File: src/rtl/demux_pkg.sv
`default_nettype none
// ============================================================================
// Module  : demux_pkg
// Brief   : Shared types and helpers for the one-to-N stream demultiplexer.
// Rev     : 1.0  initial release
// ============================================================================
package demux_pkg;

  typedef enum logic [0:0] {
    SLOT_EMPTY = 1'b0,
    SLOT_FULL  = 1'b1
  } slot_state_e;

  // Select width with a floor of one bit so a single-output build still has a port.
  function automatic int sel_width(input int n);
    return (n <= 1) ? 1 : $clog2(n);
  endfunction

endpackage : demux_pkg
`default_nettype wire

File: src/rtl/demux_out_slot.sv
`default_nettype none
// ============================================================================
// Module  : demux_out_slot
// Brief   : One-entry output register with load/drain handshake control.
// Rev     : 1.0  initial release
// ============================================================================
module demux_out_slot
  import demux_pkg::*;
#(
  parameter int NUM_BITS = 32
) (
  input  logic                clk,
  input  logic                rst,
  input  logic                load_i,
  input  logic                drain_i,
  input  logic [NUM_BITS-1:0] data_i,
  output logic                valid_o,
  output logic [NUM_BITS-1:0] data_o
);

  slot_state_e         state_q, state_d;
  logic [NUM_BITS-1:0] data_q,  data_d;

  always_ff @(posedge clk or posedge rst) begin
    if (rst) begin
      state_q <= SLOT_EMPTY;
      data_q  <= '0;
    end else begin
      state_q <= state_d;
      data_q  <= data_d;
    end
  end

  // A load into a full slot only happens alongside a drain, so it stays full.
  always_comb begin
    state_d = state_q;
    data_d  = data_q;
    if (load_i) begin
      data_d = data_i;
    end
    case (state_q)
      SLOT_EMPTY: if (load_i) state_d = SLOT_FULL;
      SLOT_FULL:  if (drain_i && !load_i) state_d = SLOT_EMPTY;
      default:    state_d = SLOT_EMPTY;
    endcase
  end

  assign valid_o = (state_q == SLOT_FULL);
  assign data_o  = data_q;

endmodule : demux_out_slot
`default_nettype wire

File: src/rtl/demux_n_bit_length_reg.sv
`default_nettype none
// ============================================================================
// Module  : demux_n_bit_length_reg
// Brief   : Registered one-to-N stream demux with a one-word slot per channel.
// Rev     : 1.0  initial release
// ============================================================================
module demux_n_bit_length_reg
  import demux_pkg::*;
#(
  parameter  int NUM_OUTPUTS = 8,
  parameter  int NUM_BITS    = 32,
  localparam int SEL_W       = sel_width(NUM_OUTPUTS),
  localparam int OCC_W       = $clog2(NUM_OUTPUTS + 1)
) (
  input  logic                   clk,
  input  logic                   rst,
  input  logic                   in_valid,
  output logic                   in_ready,
  input  logic [NUM_BITS-1:0]    in_data,
  input  logic [SEL_W-1:0]       in_sel,
  output logic [NUM_OUTPUTS-1:0] out_valid,
  input  logic [NUM_OUTPUTS-1:0] out_ready,
  output logic [NUM_BITS-1:0]    out_data [NUM_OUTPUTS],
  output logic [OCC_W-1:0]       occupancy
);

  logic [SEL_W-1:0]       w_sel;
  logic                   w_accept;
  logic [NUM_OUTPUTS-1:0] w_load;
  logic [NUM_OUTPUTS-1:0] w_drain;
  logic [OCC_W-1:0]       w_n_drain;
  logic [OCC_W-1:0]       occ_q, occ_d;

  // With a single channel the select input carries no information.
  generate
    if (NUM_OUTPUTS == 1) begin : g_sel_single
      assign w_sel = '0;
    end else begin : g_sel_multi
      assign w_sel = in_sel;
    end
  endgenerate

  assign in_ready = !out_valid[w_sel] | out_ready[w_sel];
  assign w_accept = in_valid & in_ready;

  generate
    for (genvar k = 0; k < NUM_OUTPUTS; k++) begin : g_slot
      assign w_load[k]  = w_accept & (w_sel == SEL_W'(k));
      assign w_drain[k] = out_valid[k] & out_ready[k];

      demux_out_slot #(
        .NUM_BITS (NUM_BITS)
      ) u_slot (
        .clk     (clk),
        .rst     (rst),
        .load_i  (w_load[k]),
        .drain_i (w_drain[k]),
        .data_i  (in_data),
        .valid_o (out_valid[k]),
        .data_o  (out_data[k])
      );
    end
  endgenerate

  // At most one load per cycle, so the net change is one accept minus all drains.
  always_comb begin
    w_n_drain = '0;
    for (int k = 0; k < NUM_OUTPUTS; k++) begin
      w_n_drain = w_n_drain + OCC_W'(w_drain[k]);
    end
    occ_d = occ_q + OCC_W'(w_accept) - w_n_drain;
  end

  always_ff @(posedge clk or posedge rst) begin
    if (rst) begin
      occ_q <= '0;
    end else begin
      occ_q <= occ_d;
    end
  end

  assign occupancy = occ_q;

endmodule : demux_n_bit_length_reg
`default_nettype wire

File: config.mk
export PLATFORM = ihp-sg13g2
export DESIGN_NAME = demux_n_bit_length_reg
export DESIGN_NICKNAME = d
export VERILOG_FILES = /design/src/rtl/demux_pkg.sv /design/src/rtl/demux_out_slot.sv /design/src/rtl/demux_n_bit_length_reg.sv
export SDC_FILE = /design/constraint.sdc
export NUM_CORES = 1
export LEC_CHECK = 0
export ABC_AREA = 1
export ABC_CLOCK_PERIOD_IN_PS = 1900
export BUFFER_PORTS_ARGS = -buffer_cell sg13g2_buf_2
export CORE_ASPECT_RATIO = 1.4
export CORE_MARGIN = 24
export CORE_UTILIZATION = 35
export CTS_CLUSTER_SIZE = 8
export DETAILED_ROUTE_END_ITERATION = 10
export PLACE_DENSITY = 0.55
export SYNTH_ARGS = -nofsm -noshare
export SYNTH_HDL_FRONTEND = slang
export SYNTH_HIERARCHICAL = 1
export SYNTH_SLANG_ARGS = --single-unit
File: constraint.sdc
create_clock -name clk -period 1.9 [get_ports clk]
set_input_delay 0.285 -clock clk [delete_from_list [all_inputs] [get_ports clk]]
set_output_delay 0.285 -clock clk [all_outputs]
set_load 0.01 [all_outputs]
File: ihp-sg13g2_excerpts/config.mk
# From ihp-sg13g2/config.mk (excerpt)
# A value set with ?= is a default, which the design's own settings replace.
export DONT_USE_CELLS += \
sg13g2_lgcp_1 \
sg13g2_sighold \
sg13g2_slgcp_1 \
sg13g2_dfrbp_2
export IO_PLACER_V ?= Metal2
export IO_PLACER_H ?= Metal3
export MIN_ROUTING_LAYER    ?= Metal2
export MAX_ROUTING_LAYER    ?= Metal5
File: ihp-sg13g2_excerpts/tech.lef
# From ihp-sg13g2/lef/sg13g2_tech.lef (excerpt)
LAYER Metal2
  TYPE ROUTING ;
  DIRECTION VERTICAL ;
  PITCH 0.48 ;
  WIDTH 0.20 ;
END Metal2
LAYER Metal3
  TYPE ROUTING ;
  DIRECTION HORIZONTAL ;
  PITCH 0.42 ;
  WIDTH 0.20 ;
END Metal3
LAYER Metal4
  TYPE ROUTING ;
  DIRECTION VERTICAL ;
  PITCH 0.48 ;
  WIDTH 0.20 ;
END Metal4
LAYER Metal5
  TYPE ROUTING ;
  DIRECTION HORIZONTAL ;
  PITCH 0.42 ;
  WIDTH 0.20 ;
END Metal5
# From ihp-sg13g2/lef/sg13g2_stdcell.lef (excerpt)
SITE CoreSite
  CLASS CORE ;
  SIZE 0.48 BY 3.78 ;
END CoreSite
File: ihp-sg13g2_excerpts/setRC.tcl
# From ihp-sg13g2/setRC.tcl (excerpt)
# kohm/um and pF/um, for estimates until the routed wires are extracted.
set_layer_rc -layer Metal2 -resistance 2.53519E-03 -capacitance 1.69121E-04
set_layer_rc -layer Metal3 -resistance 1.54329E-03 -capacitance 1.82832E-04
set_layer_rc -layer Metal4 -resistance 6.31424E-04 -capacitance 1.66454E-04
set_layer_rc -layer Metal5 -resistance 6.84051E-04 -capacitance 8.57431E-05
set_wire_rc -signal -resistance 2.07259E-03 -capacitance 1.73072E-04
set_wire_rc -clock -resistance 2.48603E-03 -capacitance 1.44812E-04
File: ihp-sg13g2_excerpts/cells.lib
/* An excerpt, not the whole library; the values are those that the flow read. It holds, for a
   selection of cell families, the type with the most instances after synthesis (run 1). Some cells
   of the worst setup path after layout (run 1) are included. Delay tables are given for some arcs
   of that path, cut to the rows and columns near its slews and loads. Where several tables fit an
   arc's edges, the slowest sets its delay; tables that set no delay on this path are left out.
   Everything else is left out. */
/* ihp-sg13g2/lib/sg13g2_stdcell_typ_1p20V_25C.lib */
library (sg13g2_stdcell_typ_1p20V_25C) {
  delay_model : table_lookup;
  capacitive_load_unit (1,pf);
  leakage_power_unit : "1pW";
  time_unit : "1ns";
  voltage_unit : "1V";
  nom_temperature : 25;
  nom_voltage : 1.2;
  operating_conditions (sg13g2_stdcell_typ_1p20V_25C) {
    process : 1;
    temperature : 25;
    voltage : 1.2;
  }
  lu_table_template (TIMING_DELAY_7x7ds1) {
    variable_1 : input_net_transition;
    variable_2 : total_output_net_capacitance;
  }
  cell (sg13g2_a22oi_1) {
    area : 10.8486;
    pin (Y) {
      direction : "output";
      function : "!((A1*A2)+(B1*B2))";
      timing () {
        related_pin : "A1";
        timing_sense : negative_unate;
        timing_type : combinational;
        when : "(A2 * B1)";
        cell_fall (TIMING_DELAY_7x7ds1) {
          index_1 ("0.174, 0.3294");
          index_2 ("0.001, 0.0234, 0.039");
          values ( \
            "0.0964667, 0.219119, 0.286968", \
            "0.125164, 0.278817, 0.357611" \
          );
        }
      }
    }
    pin (A1) {
      direction : "input";
      capacitance : 0.00310361;
      rise_capacitance : 0.00308057;
      fall_capacitance : 0.00312665;
    }
    pin (A2) {
      direction : "input";
      capacitance : 0.00309569;
      rise_capacitance : 0.00314706;
      fall_capacitance : 0.00304433;
    }
    pin (B1) {
      direction : "input";
      capacitance : 0.00303787;
      rise_capacitance : 0.00317505;
      fall_capacitance : 0.0029007;
    }
    pin (B2) {
      direction : "input";
      capacitance : 0.00301539;
      rise_capacitance : 0.00307879;
      fall_capacitance : 0.002952;
    }
  }
  cell (sg13g2_buf_1) {
    area : 7.2576;
    pin (X) {
      direction : "output";
      function : "A";
      timing () {
        related_pin : "A";
        timing_sense : positive_unate;
        timing_type : combinational;
        cell_rise (TIMING_DELAY_7x7ds1) {
          index_1 ("0.0966, 0.174");
          index_2 ("0.039, 0.0648");
          values ( \
            "0.192875, 0.26469", \
            "0.214343, 0.286279" \
          );
        }
      }
    }
    pin (A) {
      direction : "input";
      capacitance : 0.00226339;
      rise_capacitance : 0.00229273;
      fall_capacitance : 0.00223405;
    }
  }
  cell (sg13g2_buf_2) {
    area : 9.072;
    pin (X) {
      direction : "output";
      function : "A";
      timing () {
        related_pin : "A";
        timing_sense : positive_unate;
        timing_type : combinational;
        cell_fall (TIMING_DELAY_7x7ds1) {
          index_1 ("0.0186, 0.0966, 0.174");
          index_2 ("0.001, 0.0468, 0.078");
          values ( \
            "0.0610477, 0.122568, 0.157706", \
            "0.0973287, 0.160149, 0.195372", \
            "0.121182, 0.185907, 0.221283" \
          );
        }
      }
    }
    pin (A) {
      direction : "input";
      capacitance : 0.00261926;
      rise_capacitance : 0.002663;
      fall_capacitance : 0.00257552;
    }
  }
  cell (sg13g2_dfrbpq_1) {
    area : 48.9888;
    cell_leakage_power : 510.516;
    pin (Q) {
      direction : "output";
      function : "IQ";
    }
    pin (CLK) {
      direction : "input";
      capacitance : 0.00276968;
      rise_capacitance : 0.00296935;
      fall_capacitance : 0.00253673;
    }
    pin (D) {
      direction : "input";
      capacitance : 0.00141962;
      rise_capacitance : 0.00140953;
      fall_capacitance : 0.00142972;
    }
    pin (RESET_B) {
      direction : "input";
      capacitance : 0.00508666;
      rise_capacitance : 0.00509659;
      fall_capacitance : 0.00507838;
    }
    ff (IQ,IQN) {
      clear : "RESET_B'";
      clocked_on : "CLK";
      next_state : "D";
    }
  }
  cell (sg13g2_inv_1) {
    area : 5.4432;
    cell_leakage_power : 63.0032;
    pin (Y) {
      direction : "output";
      function : "!(A)";
    }
    pin (A) {
      direction : "input";
      capacitance : 0.00286745;
      rise_capacitance : 0.0029192;
      fall_capacitance : 0.00281571;
    }
  }
  cell (sg13g2_nand2_2) {
    area : 10.8864;
    cell_leakage_power : 160.595;
    pin (Y) {
      direction : "output";
      function : "!(A*B)";
    }
    pin (A) {
      direction : "input";
      capacitance : 0.00559162;
      rise_capacitance : 0.00568422;
      fall_capacitance : 0.00549903;
    }
    pin (B) {
      direction : "input";
      capacitance : 0.00571313;
      rise_capacitance : 0.00595231;
      fall_capacitance : 0.00547395;
    }
  }
  cell (sg13g2_nand3_1) {
    area : 9.072;
    pin (Y) {
      direction : "output";
      function : "!(A*B*C)";
      timing () {
        related_pin : "A";
        timing_sense : negative_unate;
        timing_type : combinational;
        cell_fall (TIMING_DELAY_7x7ds1) {
          index_1 ("0.174, 0.3294");
          index_2 ("0.001, 0.0234");
          values ( \
            "0.0856332, 0.252329", \
            "0.108146, 0.311207" \
          );
        }
      }
    }
    pin (A) {
      direction : "input";
      capacitance : 0.00287977;
      rise_capacitance : 0.00291574;
      fall_capacitance : 0.0028438;
    }
    pin (B) {
      direction : "input";
      capacitance : 0.00300949;
      rise_capacitance : 0.00311491;
      fall_capacitance : 0.00290407;
    }
    pin (C) {
      direction : "input";
      capacitance : 0.00297917;
      rise_capacitance : 0.00310025;
      fall_capacitance : 0.00285809;
    }
  }
  cell (sg13g2_nor2b_1) {
    area : 9.072;
    pin (Y) {
      direction : "output";
      function : "!(A+!B_N)";
      timing () {
        related_pin : "B_N";
        timing_sense : positive_unate;
        timing_type : combinational;
        cell_rise (TIMING_DELAY_7x7ds1) {
          index_1 ("0.0186, 0.0966, 0.174");
          index_2 ("0.0234, 0.039, 0.0648");
          values ( \
            "0.203199, 0.292994, 0.441362", \
            "0.236985, 0.327056, 0.475574", \
            "0.258726, 0.348764, 0.49739" \
          );
        }
      }
    }
    pin (A) {
      direction : "input";
      capacitance : 0.00292348;
      rise_capacitance : 0.00299738;
      fall_capacitance : 0.00284958;
    }
    pin (B_N) {
      direction : "input";
      capacitance : 0.00226593;
      rise_capacitance : 0.00229613;
      fall_capacitance : 0.00223574;
    }
  }
}
==> After elaboration in Yosys (flattened, before gate mapping) <==
Cells that the tools add are included.
{ "totals": {"wordCells": 106, "reg_bits": 268, "in_bits": 46} }
{ "op_classes": {"bitwise_logic": 26, "n_addsub": 9, "n_lt_le_gt_ge": 1, "n_mux": 28, "eq_ne": 7, "reduce_logical": 18} }
{ "ops": {"columns": ["op", "count"], "rows": [
  ["$add A4 B1 Y4", 5],
  ["$mux W1", 18],
  ["$and A1 B1 Y1", 17],
  ["$pmux W1 S2", 8],
  ["$eq A3 B3 Y1 const B", 4],
  ["$logic_not A1 Y1", 9],
  ["$logic_and A1 B1 Y1", 8],
  ["$not A1 Y1", 8],
  ["$bmux W1 S3", 2],
  ["$eq A3 B2 Y1 const B", 2],
  ["$add A3 B1 Y4", 1],
  ["$lt A3 B4 Y1 const B", 1],
  ["$sub A4 B4 Y4", 1],
  ["$add A2 B1 Y3", 1],
  ["$eq A3 B1 Y1 const B", 1],
  ["$logic_not A3 Y1", 1],
  ["$add A1 B1 Y2", 1],
  ["$or A1 B1 Y1", 1]
]} }

==> Depth between registers and ports, before layout <==
Gate-level depths: netlist (run 1).
{ "logic_depth": {"word_depth": 10, "depth_mapped": 16, "ltp_nobuf": 16} }

==> Modules after synthesis <==
The synthesis (run 1) kept the hierarchy.
{ "by_module_without_submodules": {"columns": ["module", "n_inst", "area_per_inst_um2", "cells_per_inst"], "rows": [
  ["demux_out_slot", 8, 2835.9, 141],
  ["demux_n_bit_length_reg", 1, 1280.8, 125]
]} }

==> Worst setup path after synthesis (run 1) <==
OpenSTA, ideal clock, no wires.
{ "synth_timing": {"kind": "input to register", "start": "input port in_sel[0]", "end": "register g_slot[1].u_slot.data_q[0]", "cell_stages": 14, "arrival_ps": 1427, "path_slack_ps": 355, "path_cell_list": "inv_2 nand2_2 inv_1 a22oi_1 nand2_1 nand3_1 nor2b_1 nand2_2 nor3_1 buf_16 inv_16 buf_16 nand2_2 nand2_2"} }
{ "synth_between": {"elab_chain_len": 6, "word_cells_on_any_way": 9} }
{ "synth_lines": {"columns": ["item", "line_no", "rtl"], "rows": [
  ["from (decl)", "demux_n_bit_length_reg.sv:20", "input logic [SEL_W-1:0] in_sel,"],
  ["$bmux W1 S3", "demux_n_bit_length_reg.sv:43", "assign in_ready = !out_valid[w_sel] | out_ready[w_sel];"],
  ["$mux W1 (implied by the code)", "demux_n_bit_length_reg.sv:43", null],
  ["$logic_not A1 Y1", "demux_n_bit_length_reg.sv:43", null],
  ["$or A1 B1 Y1 (*)", "demux_n_bit_length_reg.sv:43", null],
  ["via in_ready", "demux_n_bit_length_reg.sv:18", "output logic in_ready,"],
  ["$and A1 B1 Y1 (*)", "demux_n_bit_length_reg.sv:44", "assign w_accept = in_valid & in_ready;"],
  ["$and A1 B1 Y1 (*)", "demux_n_bit_length_reg.sv:48", "assign w_load[k] = w_accept & (w_sel == SEL_W'(k));"],
  ["via w_load[1]", "demux_n_bit_length_reg.sv:29", "logic [NUM_OUTPUTS-1:0] w_load;"],
  ["to (signal assigned)", "demux_out_slot.sv:30", "data_q <= data_d;"],
  ["to (decl)", "demux_out_slot.sv:22", "logic [NUM_BITS-1:0] data_q, data_d;"]
]} }
The timed path passes the listed nets; every way through them passes the cells marked *. The select of a mux whose other input is x is not followed.
A chain may end at the register's enable or synchronous reset.

==> Worst setup path after layout (run 1) <==
{ "layout_timing": {"start": "input port in_sel[1]", "end": "register g_slot[7].u_slot.data_q[11]"} }
{ "layout_between": {"elab_chain_len": 6, "word_cells_on_any_way": 9} }
{ "layout_lines": {"columns": ["item", "line_no"], "rows": [
  ["$bmux W1 S3", "demux_n_bit_length_reg.sv:43"],
  ["$mux W1 (implied by the code)", "demux_n_bit_length_reg.sv:43"],
  ["$logic_not A1 Y1", "demux_n_bit_length_reg.sv:43"],
  ["$or A1 B1 Y1", "demux_n_bit_length_reg.sv:43"],
  ["$and A1 B1 Y1", "demux_n_bit_length_reg.sv:44"],
  ["$and A1 B1 Y1 (*)", "demux_n_bit_length_reg.sv:48"],
  ["via w_load[7]", "demux_n_bit_length_reg.sv:29"],
  ["to (signal assigned)", "demux_out_slot.sv:30"],
  ["to (decl)", "demux_out_slot.sv:22"]
]} }
Marks and branches as above.

==> Use of the excerpt's cells after synthesis (run 1) <==
{ "synth_cell_usage": {"columns": ["cell_type", "count", "area_um2"], "rows": [
  ["nand2_2", 481, 5236.4],
  ["dfrbpq_1", 268, 13129.0],
  ["inv_1", 37, 201.4],
  ["nand3_1", 11, 99.8],
  ["a22oi_1", 5, 54.2],
  ["nor2b_1", 1, 9.1],
  ["types not in the excerpt (18)", 450, 5238.2],
  ["total", 1253, 23968.0]
]} }

==> Worst setup path after layout (run 1), arc by arc <==
Extracted parasitics: loads include the wires, and delays are computed at the effective capacitance, not at the whole load.
{ "layout_launch": {"kind": "input to register", "input_arrival_ns": 0.2850} }
{ "layout_path_arcs": {"columns": ["cell_type", "pins", "edge_in_out", "input_wire_delay_ns", "input_transition_ns", "output_load_pF", "arc_delay_ns"], "rows": [
  ["buf_2", "A->X", "fall->fall", 0.0000, 0.0001, 0.0226, 0.0811],
  ["nor2_1", "B->Y", "fall->rise", 0.0003, 0.0458, 0.0244, 0.1856],
  ["a22oi_1", "A1->Y", "rise->fall", 0.0002, 0.2121, 0.0043, 0.1229],
  ["nand3_1", "C->Y", "fall->rise", 0.0000, 0.0832, 0.0037, 0.0658],
  ["nor2b_1", "B_N->Y", "rise->rise", 0.0000, 0.0470, 0.0238, 0.2175],
  ["nand3_1", "A->Y", "rise->fall", 0.0004, 0.2084, 0.0130, 0.1842],
  ["nor2_1", "B->Y", "fall->rise", 0.0002, 0.1532, 0.0135, 0.1568],
  ["buf_2", "A->X", "rise->rise", 0.0001, 0.1435, 0.0693, 0.2108],
  ["buf_1", "A->X", "rise->rise", 0.0014, 0.1478, 0.0419, 0.2146],
  ["nand2_1", "A->Y", "rise->fall", 0.0011, 0.1761, 0.0064, 0.0989],
  ["nand2_2", "B->Y", "fall->rise", 0.0000, 0.0726, 0.0036, 0.0457]
]} }
{ "layout_capture": {"arrival_ns": 1.8728, "required_ns": 2.0507, "path_slack_ns": 0.1779} }

==> results of run 1 <==
[layer usage]
| layer | vias up | wire length [um] | GRT usage, % | part of all wire (%) |
|---|---|---|---|---|
| Metal1 | 4900 | - | - | - |
| Metal2 | 4314 | 29280 | 18.37 | 48 |
| Metal3 | 101 | 31290 | 15.11 | 51 |
| Metal4 | 2 | 557 | 0 | 0.91 |
| Metal5 | - | 11 | 0 | 0.018 |
[where the power goes]
group | switching [uW] | total, uW | internal [uW]
combinational | 2130 | 4000 | 1880
sequential | 815 | 10600 | 9820
clock | 1830 | 5590 | 3750
[worst max-delay path by stage]
stage	startpoint	to	slack, ns
floorplan	in_sel[0]	g_slot[1].u_slot/data_o[0]	0.36
global placement	in_sel[0]	g_slot[7].u_slot/data_o[20]	0.04
detailed placement	in_sel[1]	g_slot[7].u_slot/data_o[18]	-0.01
CTS	g_slot[1].u_slot/valid_o	g_slot[7].u_slot/data_o[18]	0.26
global route	g_slot[1].u_slot/valid_o	g_slot[7].u_slot/data_o[15]	0.05
finish	in_sel[1]	g_slot[7].u_slot/data_o[11]	0.18
[kinds of logic (layout without fill, tap and decap cells)]
logic type,count (synthesis),count (layout),share of synthesized area (%)
AND/OR/NAND/NOR,856,856,33.47
flip-flops,268,268,54.78
buffers and inverters,104,547,10.50
AO/OA/AOI/OAI,14,14,0.5897
XOR/XNOR,11,11,0.6662
[tightest hold or removal path, delay by kind of cell]
kind	cells	cell delay, ns
buffers and inverters	1	0.11
and+or+nand+nor	2	0.10
[flip-flops by register name (all words and copies together) (netlist names)]
signal,cells
occupancy,4
g_slot.u_slot/data_o,256
g_slot.u_slot/valid_o,8
[layout by cell type, fill, tap and decap left out, types with 2 or more instances in the layout]
cell      count
nand3_1      11
inv_1        37
buf_4        14
nor3_1        4
nand2_2     481
a21oi_1       7
nor2_2        2
buf_2       354
nand2_1     342
dfrbpq_1    268
xor2_1        6
buf_1        66
buf_16       49
a22oi_1       5
xnor2_1       5
inv_16        8
inv_2         3
buf_8        15
nor2_1        7
and2_1        2
nor2b_2       3
[stage by stage]
step                power (uW)  setup WS [ns]  hold slack, ns  instances
finish                   20230         0.1779          0.2591       1696
global route             21060        0.04826          0.2356       1696
CTS                      20400         0.2556          0.2162       1696
detailed placement       14800      -0.009820          0.2777       1646
global placement         14710        0.03923          0.2744       1646
floorplan                12750         0.3553          0.2888       1253
[area by class of cell]
cell class	count	area, um^2
timing repair buffer	449	4248
clock inverter	1	10.89
fill	4143	39170
multi-input combinational	881	8323
inverter	48	499.0
sequential	268	13130
clock buffer	49	2223
==> results.py, run 1 <==
metrics = {
    "outcome": {
        "status": "finished clean",
    },
    "clock_network": {
        "cts_setup_buffers": 0,
        "cts_tree": "built",
        "ctsResizeCount": 0,
        "clk_latency_ns": 0.27,
        "cts-root-buf": "buf_16",
        "path_clk_slew_ns": 0.02,
        "hold_buffers": 0,
        "cts-buffers-inserted": 43,
        "clock_path_buffers": 3,
        "htree_num_levels": 3,
        "cts.sinks": 268,
    },
    "floorplanning": {
        "num_rows": 81,
        "nWellTaps": 0,
        "dieWidth_um": 269.2,
        "boundaryPins": 315,
        "die_area_um2": 96260,
        "core_region_area_um2": 67600,
        "die_h_um": 357.6,
        "start_util_pct": 35.45,
    },
    "worst_hold_path": {
        "min_path_type": "input pin to register",
        "hold_path_startpoint": "in_data[10]",
        "whs_path_depth": 3,
        "whs_endpoint": "g_slot[5].u_slot/data_o[10]",
    },
    "place": {
        "postPlaceCellArea_um2": 26200,
        "place_congestion": 0.5747,
        "port-buffer-count": 314,
        "dpl.hpwl_mm": 47.59,
    },
    "yosys": {
        "netlist_instances": 1253,
        "yosysWarnings": 11,
        "syn_area_per_cell_um2": 19.13,
        "ys_seq_area_share_pct": 54.78,
        "synthTopCellsByArea": "dfrbpq_1, nand2_2, nand2_1, buf_16, buf_8",
        "yosys-top-cells-count": "nand2_2, nand2_1, dfrbpq_1",
        "synth-seq-cells": 268,
        "synth_ff_type": "dfrbpq_1",
        "ys_types": 24,
        "synth.largest_area_cell": "dfrbpq_1",
        "syn-num-nets": 1299,
        "syn_area_um2": 23970,
        "yosysMostFrequentCell": "nand2_2",
        "synth_top_area_share_pct": 54.78,
    },
    "setup_path": {
        "crit_required_ns": 2.05,
        "reg2regPathDepth": 10,
        "cp.depth": 11,
        "critPathKind": "input pin to register",
        "path_buf_inv": 3,
        "critPathLaunchType": "input pin",
        "cpMaxStageDelayCell": "nor2b_1",
        "crit_arrival_ns": 1.87,
        "max_stage_delay_ns": 0.22,
        "crit_path_end_kind": "register",
        "worst_path_dominant_cell_family": "simple AND/OR/NAND/NOR gates",
        "crit_path_cell_trace": "buf_2 > nor2_1 > a22oi_1 > nand3_1 > nor2b_1 > nand3_1 > nor2_1 > buf_2 > buf_1 > nand2_1 > nand2_2",
        "rr_startpoint": "g_slot[1].u_slot/valid_o",
        "crit_fanout": 8,
        "rrSetupSlack_ns": 0.19,
        "reg2reg_to": "g_slot[7].u_slot/data_o[11]",
    },
    "grt": {
        "track_usage_pct": 8.306,
        "grt_max_degree": 9,
        "grt_overflow_total": 0,
        "grt_pass1_vias": 10150,
        "grt_antenna_before_repair": 0,
        "grt_first_pass_wirelength_mm": 86.55,
    },
    "layout": {
        "area_delta_synth_final_pct": 18.62,
        "drive_gt1_share_pct": 54.83,
        "diodes": 0,
        "fin_util_pct": 42.06,
        "final_nets": 1737,
        "fin_area_um2": 28430,
    },
    "pwr": {
        "power_leakage_uw": 2.666,
        "irDropWorstVdd_uv": 11640,
        "p_per_area_nw_per_um2": 711.4,
    },
    "sta": {
        "min_period_ns": 1.722,
        "skew_ns": 0.006540,
        "slew_headroom_pct": 87.82,
        "tightest_slew_ns": 0.3054,
        "timing.final.crit_share_pct": 90.64,
        "drv_fanout": 0,
        "setup_viol": 0,
        "tns_ns": 0,
        "hold_viol": 0,
        "rsz0062_at_grt": "false",
        "drv_slew": 0,
        "timing.fmax_ghz": 0.5807,
    },
    "routing": {
        "wl_per_cell_um": 36.05,
        "drt_iter0_markers": 386,
        "drc_errors": 0,
        "wirelength_mm": 61.14,
        "drtPass1Iterations": 4,
        "vias_per_cell": 5.494,
        "vias": 9317,
        "antenna_left": 0,
    },
    "flow_run": {
        "drv_cap": 0,
    },
}
(Power assumes the default switching activity.)
==> inputs of run 2 (changes only) <==
- ABC_AREA: 1 -> not set
- PLACE_DENSITY: 0.55 -> 0.56
==> run 2 against run 1 <==
  * Cell count decreased by 35%
  * Critical path depth decreased by 1
  * Largest cell class unchanged
  * Utilization increased by 1.7 points
  * Area after synthesis decreased by 15%
  * Via count decreased by 28%
  * First-iteration DRC count decreased by 27%
  * Critical path type is now register to register
  * Synthesized cell count decreased by 46%
  * Design area decreased by 12%
==> results.py, run 2 <==
metrics = {
    "floorplanning": {
        "die_area_um2": 84160,
        "dieWidth_um": 252.1,
        "die_h_um": 333.8,
        "nWellTaps": 0,
        "boundaryPins": 315,
        "num_rows": 74,
        "start_util_pct": 35.78,
        "core_region_area_um2": 57060,
    },
    "clock_network": {
        "cts-buffers-inserted": 43,
        "clk_latency_ns": 0.27,
        "htree_num_levels": 3,
        "clock_path_buffers": 3,
        "cts_tree": "built",
        "ctsResizeCount": 0,
        "cts.sinks": 268,
        "cts-root-buf": "buf_16",
        "hold_buffers": 0,
        "path_clk_slew_ns": 0.03,
        "cts_setup_buffers": 0,
    },
    "sta": {
        "drv_fanout": 0,
        "drv_slew": 0,
        "timing.fmax_ghz": 0.5883,
        "timing.final.crit_share_pct": 89.46,
        "tns_ns": 0,
        "setup_viol": 0,
        "skew_ns": 0.008098,
        "slew_headroom_pct": 84.05,
        "tightest_slew_ns": 0.3999,
        "rsz0062_at_grt": "false",
        "hold_viol": 0,
        "min_period_ns": 1.700,
    },
    "yosys": {
        "syn_area_per_cell_um2": 30.38,
        "yosysMostFrequentCell": "dfrbpq_1",
        "netlist_instances": 672,
        "synthTopCellsByArea": "dfrbpq_1, mux2_1, buf_16, mux2_2, xnor2_1",
        "yosys-top-cells-count": "dfrbpq_1, mux2_1, buf_16",
        "ys_seq_area_share_pct": 64.30,
        "yosysWarnings": 11,
        "syn-num-nets": 718,
        "synth_top_area_share_pct": 64.30,
        "synth_ff_type": "dfrbpq_1",
        "syn_area_um2": 20420,
        "synth.largest_area_cell": "dfrbpq_1",
        "ys_types": 27,
        "synth-seq-cells": 268,
    },
    "layout": {
        "fill_cells": 3246,
        "drive_gt1_share_pct": 40.31,
        "layout_common_cells": "buf_2, dfrbpq_1, mux2_1",
        "fin_area_um2": 24960,
        "regArea_um2": 13130,
        "diodes": 0,
        "area_delta_synth_final_pct": 22.25,
        "layout_commonest_cell": "buf_2",
        "largest_reg_flops": 256,
        "fin_util_pct": 43.74,
        "final_nets": 1135,
        "multi_input_area_um2": 5679,
    },
    "setup_path": {
        "rrSetupSlack_ns": 0.20,
        "rr_startpoint": "g_slot[5].u_slot/valid_o",
        "critPathLaunchType": "register",
        "crit_required_ns": 2.03,
        "startpoint": "g_slot[5].u_slot/valid_o",
        "crit_fanout": 6,
        "crit_path_end_kind": "register",
        "crit_arrival_ns": 1.83,
        "critPathKind": "register to register",
    },
    "flow_run": {
        "drv_cap": 0,
    },
    "outcome": {
        "status": "finished clean",
    },
    "grt": {
        "grt_max_degree": 9,
        "grt_pass1_vias": 7558,
        "track_usage_pct": 7.716,
        "grt_first_pass_wirelength_mm": 69.93,
        "grt_overflow_total": 0,
        "grt_antenna_before_repair": 0,
    },
    "pwr": {
        "p_clk_share_pct": 28.2,
        "switching_share_pct": 20.83,
        "power_frac_comb_pct": 18.1,
        "p_per_area_nw_per_um2": 784.0,
        "irDropWorstVdd_uv": 7829,
        "power_leakage_uw": 2.214,
        "p_switching_uw": 4076,
        "power.internal_uw": 15490,
        "seqPwrFrac_pct": 53.7,
    },
    "place": {
        "place_congestion": 0.5521,
        "dpl.hpwl_mm": 39.02,
        "port-buffer-count": 314,
        "postPlaceCellArea_um2": 22730,
    },
    "routing": {
        "vias": 6679,
        "vias_per_cell": 6.105,
        "drc_errors": 0,
        "drt_iter0_markers": 283,
        "drtPass1Iterations": 4,
        "antenna_left": 0,
        "wl_per_cell_um": 45.83,
        "wirelength_mm": 50.14,
    },
    "worst_hold_path": {
        "hold_path_startpoint": "in_data[12]",
        "min_path_type": "input pin to register",
    },
}
[run 2: cell types whose count changed after synthesis, moves of 4 or more]
cell     change
nand2_2    -478
nand2_1    -336
mux2_1     +232
buf_8       -24
mux2_2      +24
inv_1       -11
a21o_1      +10
xnor2_1     +10
inv_16       -8
nand3_1      -8
a21oi_1      -4
nand4_1      +4
o21ai_1      +4
xor2_1       -4
[run 2: area by class of cell]
| type | instances | area share [%] |
|---|---|---|
| sequential | 268 | 52.60 |
| multi-input combinational | 344 | 22.75 |
| timing repair buffer | 405 | 15.11 |
| clock buffer | 49 | 8.905 |
| inverter | 27 | 0.5961 |
| clock inverter | 1 | 0.04361 |
[run 2: kinds of logic after synthesis]
logic type	after synthesis	synth area share [%]
compound gates	26	1.456
xor+xnor	17	1.209
buf+inv	60	7.882
flops	268	64.30
mux	257	23.15
simple gates	44	1.999
[run 2: critical path, stage by stage (launching register included)]
cell and delay, ns:
dfrbpq_1 0.23, and2_2 0.14, xor2_1 0.15, xnor2_1 0.16, nand4_1 0.18, a21o_1 0.16, a22oi_1 0.15, buf_1 0.13
nor2_1 0.04, a221oi_1 0.11, xnor2_1 0.12
[run 2: power groups by stage]
stage	clock network, uW	registers, uW	logic (uW)
2_1_floorplan	0	10700	1470
3_3_place_gp	0	10600	3590
3_5_place_dp	0	10500	3630
4_1_cts	5570	10500	3620
5_1_grt	5800	10700	3830
6_report	5520	10500	3540
[run 2: metal layers]
metal   wire (um)  track usage (%)  vias to the layer above  share of wire (%)
Metal5          3                0                        -             0.0060
Metal3      22990            12.63                       50                 46
Metal4        384          0.06118                        2               0.77
Metal2      26760            18.80                     3203                 53
Metal1          -                -                     3424                  -
[run 2: final timing paths]
path / endpoint / depth (start not counted)
worst max-delay path: occupancy[3] / 10
worst min-delay path: g_slot[3].u_slot/data_o[12] / 2
worst max register to register: occupancy[3] / 10
worst min register to register: occupancy[3] / 1
max in group asynchronous: g_slot[5].u_slot/data_o[25] / 5
min in group asynchronous: occupancy[1] / 2
[run 2: per-stage QoR]
step / std cells / hold slack (ns) / total power (uW) / setup slack, ns
finish: 1094 / 0.2829 / 19570 / 0.2003
global route: 1094 / 0.2366 / 20290 / 0.05143
CTS: 1094 / 0.2370 / 19710 / 0.1991
detailed placement: 1044 / 0.2772 / 14170 / 0.1037
global placement: 1044 / 0.2762 / 14150 / 0.1249
floorplan: 672 / 0.2853 / 12170 / 0.3040
